File: src/rtl/m2_nonce_ctrl.sv
// Nonce sequencer for the m2 SHA-256 stage: issues nonces at a fixed round period,
// pairs returned final hash words with their nonces, and queues hits for the host.
//
// state | meaning
// IDLE  | waiting for start
// LOAD  | latch nonce range
// ISSUE | write nonce into header RAM (stalls while in-flight queue is full)
// GO    | launch pulse, push nonce in flight, arm round timer
// WAIT  | round timer running
// DRAIN | last nonce issued, waiting for outstanding results
// DONE  | run complete
module m2_nonce_ctrl #(
  parameter int unsigned ROUND_CYCLES   = 66,
  parameter int unsigned INFLIGHT_DEPTH = 4,
  parameter int unsigned FOUND_DEPTH    = 4
) (
  input  logic        clk_h,
  input  logic        host_break,
  input  logic        start,
  input  logic        start_stop,
  input  logic [31:0] nonce_start,
  input  logic [31:0] nonce_end,
  input  logic [31:0] target,
  input  logic        hash_valid,
  input  logic [31:0] hash_h7,
  input  logic        found_ready,
  output logic        nonce_wr,
  output logic [31:0] nonce_out,
  output logic        go_m2,
  output logic        found_valid,
  output logic [31:0] found_nonce,
  output logic        found_overflow,
  output logic        err_unexpected,
  output logic [31:0] hashes_cnt,
  output logic        busy,
  output logic        done
);

  localparam int TW  = $clog2(ROUND_CYCLES);
  localparam int IAW = $clog2(INFLIGHT_DEPTH);
  localparam int FAW = $clog2(FOUND_DEPTH);
  localparam logic [TW-1:0] TIMER_INIT = TW'(ROUND_CYCLES - 3);

  typedef enum logic [2:0] {
    S_IDLE, S_LOAD, S_ISSUE, S_GO, S_WAIT, S_DRAIN, S_DONE
  } state_t;

  state_t          state_q, state_d;
  logic [31:0]     nonce_cur_q, nonce_cur_d;
  logic [31:0]     end_q, end_d;
  logic [TW-1:0]   timer_q, timer_d;
  logic            load_entry;

  logic [31:0]     if_mem [INFLIGHT_DEPTH];
  logic [IAW-1:0]  if_wr_q, if_rd_q;
  logic [IAW:0]    if_cnt_q;
  logic            if_full, if_empty, if_push, if_pop, if_flush;

  logic            hit_q;
  logic [31:0]     hit_nonce_q;

  logic [31:0]     f_mem [FOUND_DEPTH];
  logic [FAW-1:0]  f_wr_q, f_rd_q;
  logic [FAW:0]    f_cnt_q;
  logic            f_full, f_push, f_pop;

  logic            ovf_q, err_q;
  logic [31:0]     hcnt_q;

  assign if_full  = (if_cnt_q == (IAW+1)'(INFLIGHT_DEPTH));
  assign if_empty = (if_cnt_q == '0);
  assign if_flush = !start_stop;
  assign if_push  = (state_q == S_GO);
  assign if_pop   = hash_valid && (state_q != S_IDLE) && !if_empty;

  assign f_full   = (f_cnt_q == (FAW+1)'(FOUND_DEPTH));
  assign f_pop    = found_valid && found_ready;
  // A full FIFO still accepts a hit when the host pops in the same cycle.
  assign f_push   = hit_q && (!f_full || f_pop);

  assign nonce_out      = nonce_cur_q;
  assign found_valid    = (f_cnt_q != '0);
  assign found_nonce    = f_mem[f_rd_q];
  assign found_overflow = ovf_q;
  assign err_unexpected = err_q;
  assign hashes_cnt     = hcnt_q;
  assign busy           = (state_q != S_IDLE) && (state_q != S_DONE);
  assign done           = (state_q == S_DONE);

  always_comb begin
    state_d     = state_q;
    nonce_cur_d = nonce_cur_q;
    end_d       = end_q;
    timer_d     = timer_q;
    nonce_wr    = 1'b0;
    go_m2       = 1'b0;
    load_entry  = 1'b0;
    case (state_q)
      S_IDLE, S_DONE: if (start) begin
        state_d    = S_LOAD;
        load_entry = 1'b1;
      end
      S_LOAD: begin
        nonce_cur_d = nonce_start;
        end_d       = nonce_end;
        state_d     = S_ISSUE;
      end
      S_ISSUE: if (!if_full) begin
        nonce_wr = 1'b1;
        state_d  = S_GO;
      end
      S_GO: begin
        go_m2   = 1'b1;
        timer_d = TIMER_INIT;
        state_d = S_WAIT;
      end
      S_WAIT: begin
        if (timer_q == '0) begin
          if (nonce_cur_q == end_q) begin
            state_d = S_DRAIN;
          end else begin
            nonce_cur_d = nonce_cur_q + 32'd1;
            state_d     = S_ISSUE;
          end
        end else begin
          timer_d = timer_q - TW'(1);
        end
      end
      S_DRAIN: if (if_empty && !hash_valid) state_d = S_DONE;
      default: state_d = S_IDLE;
    endcase
    if (!start_stop) begin
      state_d    = S_IDLE;
      load_entry = 1'b0;
    end
  end

  always_ff @(posedge clk_h or posedge host_break) begin
    if (host_break) begin
      state_q     <= S_IDLE;
      nonce_cur_q <= '0;
      end_q       <= '0;
      timer_q     <= '0;
    end else begin
      state_q     <= state_d;
      nonce_cur_q <= nonce_cur_d;
      end_q       <= end_d;
      timer_q     <= timer_d;
    end
  end

  always_ff @(posedge clk_h or posedge host_break) begin
    if (host_break) begin
      for (int i = 0; i < INFLIGHT_DEPTH; i++) if_mem[i] <= '0;
      if_wr_q     <= '0;
      if_rd_q     <= '0;
      if_cnt_q    <= '0;
      hit_q       <= 1'b0;
      hit_nonce_q <= '0;
    end else begin
      hit_q       <= if_pop && (hash_h7 <= target);
      hit_nonce_q <= if_mem[if_rd_q];
      if (if_flush) begin
        if_wr_q  <= '0;
        if_rd_q  <= '0;
        if_cnt_q <= '0;
      end else begin
        if (if_push) begin
          if_mem[if_wr_q] <= nonce_cur_q;
          if_wr_q         <= if_wr_q + IAW'(1);
        end
        if (if_pop) if_rd_q <= if_rd_q + IAW'(1);
        case ({if_push, if_pop})
          2'b10:   if_cnt_q <= if_cnt_q + (IAW+1)'(1);
          2'b01:   if_cnt_q <= if_cnt_q - (IAW+1)'(1);
          default: if_cnt_q <= if_cnt_q;
        endcase
      end
    end
  end

  always_ff @(posedge clk_h or posedge host_break) begin
    if (host_break) begin
      for (int i = 0; i < FOUND_DEPTH; i++) f_mem[i] <= '0;
      f_wr_q  <= '0;
      f_rd_q  <= '0;
      f_cnt_q <= '0;
      ovf_q   <= 1'b0;
      err_q   <= 1'b0;
      hcnt_q  <= '0;
    end else begin
      if (f_push) begin
        f_mem[f_wr_q] <= hit_nonce_q;
        f_wr_q        <= f_wr_q + FAW'(1);
      end
      if (f_pop) f_rd_q <= f_rd_q + FAW'(1);
      case ({f_push, f_pop})
        2'b10:   f_cnt_q <= f_cnt_q + (FAW+1)'(1);
        2'b01:   f_cnt_q <= f_cnt_q - (FAW+1)'(1);
        default: f_cnt_q <= f_cnt_q;
      endcase
      if (load_entry) begin
        ovf_q  <= 1'b0;
        err_q  <= 1'b0;
        hcnt_q <= '0;
      end else begin
        if (hit_q && f_full && !f_pop) ovf_q <= 1'b1;
        if (hash_valid && (state_q != S_IDLE) && if_empty) err_q <= 1'b1;
        if (if_pop) hcnt_q <= hcnt_q + 32'd1;
      end
    end
  end

endmodule

File: config.mk
export PLATFORM = ihp-sg13g2
export DESIGN_NAME = m2_nonce_ctrl
export DESIGN_NICKNAME = d
export VERILOG_FILES = /design/src/rtl/m2_nonce_ctrl.sv
export SDC_FILE = /design/constraint.sdc
export NUM_CORES = 1
export LEC_CHECK = 0
export ABC_AREA = 1
export BUFFER_PORTS_ARGS = -buffer_cell sg13g2_buf_2
export CAP_MARGIN = 0
export CORE_ASPECT_RATIO = 0.7
export CORE_MARGIN = 18
export CORE_UTILIZATION = 50
export CTS_CLUSTER_SIZE = 6
export DETAILED_ROUTE_END_ITERATION = 6
export PLACE_DENSITY_LB_ADDON = 0.05
export SKIP_LAST_GASP = 1
export SLEW_MARGIN = 10
export SYNTH_ARGS = -nofsm -noshare
export SYNTH_HDL_FRONTEND = slang
export SYNTH_SLANG_ARGS = --single-unit
export TNS_END_PERCENT = 20
File: constraint.sdc
create_clock -name clk_h -period 7.65 [get_ports clk_h]
set_clock_uncertainty 0.1 [all_clocks]
set_input_delay 1.1475 -clock clk_h [delete_from_list [all_inputs] [get_ports clk_h]]
set_output_delay 1.1475 -clock clk_h [all_outputs]
set_load 0.02 [all_outputs]
Word level (Yosys, flattened, before mapping)
Index checks and enable logic that the tools add are counted.

Add/sub/neg operators: 11. Multiply operators: 0. Div/mod/pow operators: 0. $lt $le $gt $ge: 7. Equality and inequality tests: 24. Shift-type cells: 0. Multiplexer cells: 43. Bitwise operators: 4. Reduce and logical (&&, ||, !) cells: 33.

Operators with widths (number): $mux 32 (10); $bwmux 128 (2); $bmux 32 s2 (2); $demux 32 s2 (2); $add 32x1->32 const B (2); $pmux 32 s2 (1); $eq 32x32->1 (1); $le 32x32->1 (1); $mux 3 (7); $pmux 3 s6 (1); $eq 3x3->1 const B (5); $ne 3x3->1 const B (5); $pmux 7 s2 (1); $ge 3x3->1 const B (4); $logic_and 1x1->1 (12); $not 2->3 (4); $pmux 3 s2 (2); $reduce_bool 2->1 (6); $mux 1 (10); $add 2x1->2 const B (4); $mux 2 (4); $logic_not 7->1 (1); $mux 7 (1); $sub 7x1->7 const B (1); 18 further kinds (33).

Register bits: 411. Latch bits: 0. Bits in writable memories: 0. ROM bits: 0. Input port bits: 134. Output and inout port bits: 103. Memories: 0.

Logic depth before layout (Yosys ltp)
Depth in word-level cells: 6. Depth in mapped cells: 21. Gate-level depth less buffers: 17.

Least setup slack after synthesis
No wires, ideal clock.

Path type: register to register. Start point: reg nonce_cur_q[0], in the netlist nonce_out[0]. End point: reg nonce_cur_q[30], in the netlist nonce_out[30]. Setup time: 118 ps. Arrival: 2303 ps. Slack: 5129 ps. Stages on the path, launching flop included: 21. Path buffers: 4. Period minus slack after synthesis: 2521 ps. Cell sequence: dfrbpq_1 buf_8 nand2_2 nor3_2 nand4_1 nor3_2 nand4_1 nor3_2 nand4_1 buf_4 nor3_2 nand4_1 buf_4 nor3_2 nand3_1 buf_4 nor3_2 nand2b_1 nand3_1 nand2b_2 nand2_2.

Longest elaborated chain between the ends: 4. Elaborated cells on any way between the ends: 7.

RTL lines: start, declared (RTL line 49) `logic [31:0] nonce_cur_q, nonce_cur_d;`; start signal, assigned (RTL line 146) `nonce_cur_q <= nonce_cur_d;`; $add 32x1->32 (RTL line 122) `nonce_cur_d = nonce_cur_q + 32'd1;`; $mux 32 (RTL line 119) `if (nonce_cur_q == end_q) begin`; $mux 32 (RTL line 118) `if (timer_q == '0) begin`; $pmux 32 s2 (RTL line 98) `case (state_q)`.

Several ways; a longest one is shown, not always the timed one. The select of a mux whose other input is x is not followed. A chain may end at the register's enable or synchronous reset.

Worst setup path in the final report
Ends and elaborated chain as after synthesis.

==> run summary <==
Commonest non-fill, non-tap cell in the layout = nand2_1
Critical Path AT = 3380 ps
Compound-cell area share of the yosys netlist = 16.6%
Area growth from synthesis to layout = 20.1%
Post-route setup slack = 4370 ps
Headroom to the max-slew limit = 83.6%
Fin. Hold Viols = 0
Fin util = 60.7%
#FFs+latches synth = 411
Outcome = complete, but fails checks
Mux contribution to synthesized area = 1.66%
Root buffer cell = buf_16
Worst vdd ir = 4720 uV
Achievable Freq = 305 MHz
First-pass GRT wire length = 112000 um
Synth cell types = 31
Syn avg cell area = 16.2 sq um
Synth top area cells = dfrbpq_1 58%, nand2_1 9.5%, o21ai_1 8.8%, a21oi_1 4.7%, inv_1 2.9%
Largest family of logic cells by synthesized area = compound AO/OA/AOI/OAI gates
Largest net degree at the start of global routing = 17
Max-fanout violation count = 1
Post-Synthesis Cells = 2159
RePlAce Congestion = 0.500
Placement Setup Slack = 4420 ps
Total clock sinks = 411
# rows = 58
PortBufs = 236
Initial Util = 50.6%
Placed cells = 2471
CTS H-Tree Depth = 4
Placed inst area = 37600 sq um
Area of the core = 69200 sq um
Simple-Gate Fraction of Synth Area = 16.0%
Vias/cell = 6.23
Switching power = 2.08 mW
Initial antenna violation count = 0
Startpoint types = register
Tapcells = 0
Via Count = 16000
PostCTS Resize Cnt = 0
Fin crit share = 42.8%
Num ports = 237
Synth Cell Area = 35000 sq um
Reg area = 20100 sq um
DR pass1 iterations = 4
Vias in the first global route = 16800
Tmin final = 3280 ps
# diodes = 0
Power Density = 199 nW/um^2
Drt drc = 0
Critical path class = register to register
Failing checks = fanout limit
Metal3 wire length = 32700 um
P_int = 6.27 mW
Final instance area = 42000 sq um
Slew @ Worst Pin = 411 ps
Largest area contributor in the netlist = dfrbpq_1
Leak = 1980 nW
Worst hold slack = 172 ps
Die width = 352 um
Critical path required time = 7750 ps
Final cell count without fillers = 2569
Final ANT Viol Nets = 0
1st-iter DRT viols = 757
WL Metal2 = 37500 um
Commonest cells after routing, fill and taps aside = 459 x nand2_1, 411 x dfrbpq_1, 339 x o21ai_1
Final Total Pwr = 8.35 mW
CTS tree = built
Worst skew pair latency = 320 ps
Post-detail-place hpwl = 55000 um
Post-CTS setup buffer count = 0
Share of layout cells above drive strength 1 = 13.9%
WL/cell = 27.8 um
Sequential share of power = 49.0%
Syn_nets = 2293
DRT Wirelength = 71300 um
Gate power share = 19.9%
Metal4 wire length = 1090 um
Clock transition at path regs = 20 ps
Fin. max-slew vios = 0
Setup violators final = 0
CTS buffer count = 86
Xor/xnor share of the synthesized area = 1.82%
HP Class = register to register
RSZ-0062 raised after global routing = no
Crit path max fanout = 5
CTS Hold Bufs = 0
Max clock buf depth = 3
Part of the Yosys area used for sequential elements = 57.5%
Switching Share = 25.0%
Clock share of power = 31.1%
Total GRT Usage = 10.2%
Yosys top cell area share = 57.5%
Die ar. = 90700 sq um
Fillers = 3549
Worst Setup End Kind = register
Gr ovfl total = 0
DIE HEIGHT = 257 um
Footprint of the multi-input gates = 12600 sq um
Setup TNS = 0 ps
Max-cap violations = 0
Final net count = 2693
Total number of yosys warnings = 1
## layout make-up
cell class | instances | area share, %
Clock buffer | 98 | 10.5
Multi-Input combinational cell | 1403 | 30.0
Sequential cell | 411 | 47.9
Inverter | 192 | 2.52
Timing Repair Buffer | 465 | 9.05
## worst paths after layout
kind                                   start       endpoint  slack, ps  cells after the start
worst max-delay path            nonce_out[0]  nonce_out[30]       4370                     16
worst min-delay path              timer_q[6]     timer_q[6]        170                      1
worst max register to register  nonce_out[0]  nonce_out[30]       4370                     16
worst min register to register    timer_q[6]     timer_q[6]        170                      1
max in group asynchronous         host_break     if_mem[71]       4780                      9
min in group asynchronous         host_break      f_mem[25]        970                      2
## sequential cells by signal, summed over array words and instances (netlist names)
| signal | cells |
|---|---|
| state_q | 3 |
| f_wr_q | 2 |
| hit_q | 1 |
| if_wr_q | 2 |
| hit_nonce_q | 32 |
| if_cnt_q | 3 |
| nonce_out | 32 |
| if_mem | 128 |
| if_rd_q | 2 |
| f_rd_q | 2 |
| end_q | 32 |
| timer_q | 7 |
| found_overflow | 1 |
| err_unexpected | 1 |
| hashes_cnt | 32 |
| f_cnt_q | 3 |
| f_mem | 128 |
## power by group through the flow
| stage | clock, mW | sequential [mW] | combinational (mW) |
|---|---|---|---|
| floorplan | 0 | 4.08 | 1.11 |
| global placement | 0 | 4.11 | 1.64 |
| detailed placement | 0 | 4.11 | 1.66 |
| CTS | 2.62 | 4.09 | 1.68 |
| global route | 2.70 | 4.14 | 1.86 |
| finish | 2.60 | 4.09 | 1.66 |
## critical path: stages, from the launching register on
cell and delay, ps:
dfrbpq_1 230, nand2_2 110, nor3_2 130, nand4_1 200
nor3_2 170, nand4_1 220, nor3_2 160, nand4_1 300
nor3_2 250, nand4_1 320, nor3_2 200, nand3_1 250
nor3_2 210, nand2b_1 120, nand3_1 90, nand2b_2 50
nand2_2 30
## cell usage after synthesis
cell / n
nor3_2: 6
and2_1: 2
inv_1: 184
buf_8: 1
nand2_2: 7
nand3b_1: 6
buf_1: 130
xor2_1: 26
nand2b_1: 14
nor2_2: 1
nand2b_2: 1
dfrbpq_1: 411
nand4_1: 13
o21ai_1: 339
buf_4: 5
inv_2: 8
buf_2: 17
nor3_1: 49
nor2_1: 86
a21o_1: 8
a221oi_1: 2
a21oi_1: 181
mux2_1: 32
or4_1: 1
nand3_1: 32
nor4_1: 10
and3_1: 4
xnor2_1: 18
nand2_1: 459
a22oi_1: 88
nor2b_1: 18
## cells by family (layout without fill, tap and decap cells)
group | Yosys count | after routing
compound gates | 618 | 618
xor+xnor | 44 | 44
simple gates | 709 | 709
buf+inv | 345 | 755
mux | 32 | 32
flops | 411 | 411
## per-layer routing
metal | vias up | part of all wire (%) | global-route usage, %
Metal1 | 8324 | - | -
Metal2 | 7493 | 53 | 24.2
Metal3 | 200 | 46 | 17.2
Metal4 | 0 | 1.5 | 0.0374
Metal5 | - | 0 | 0
(Power assumes the default switching activity.)
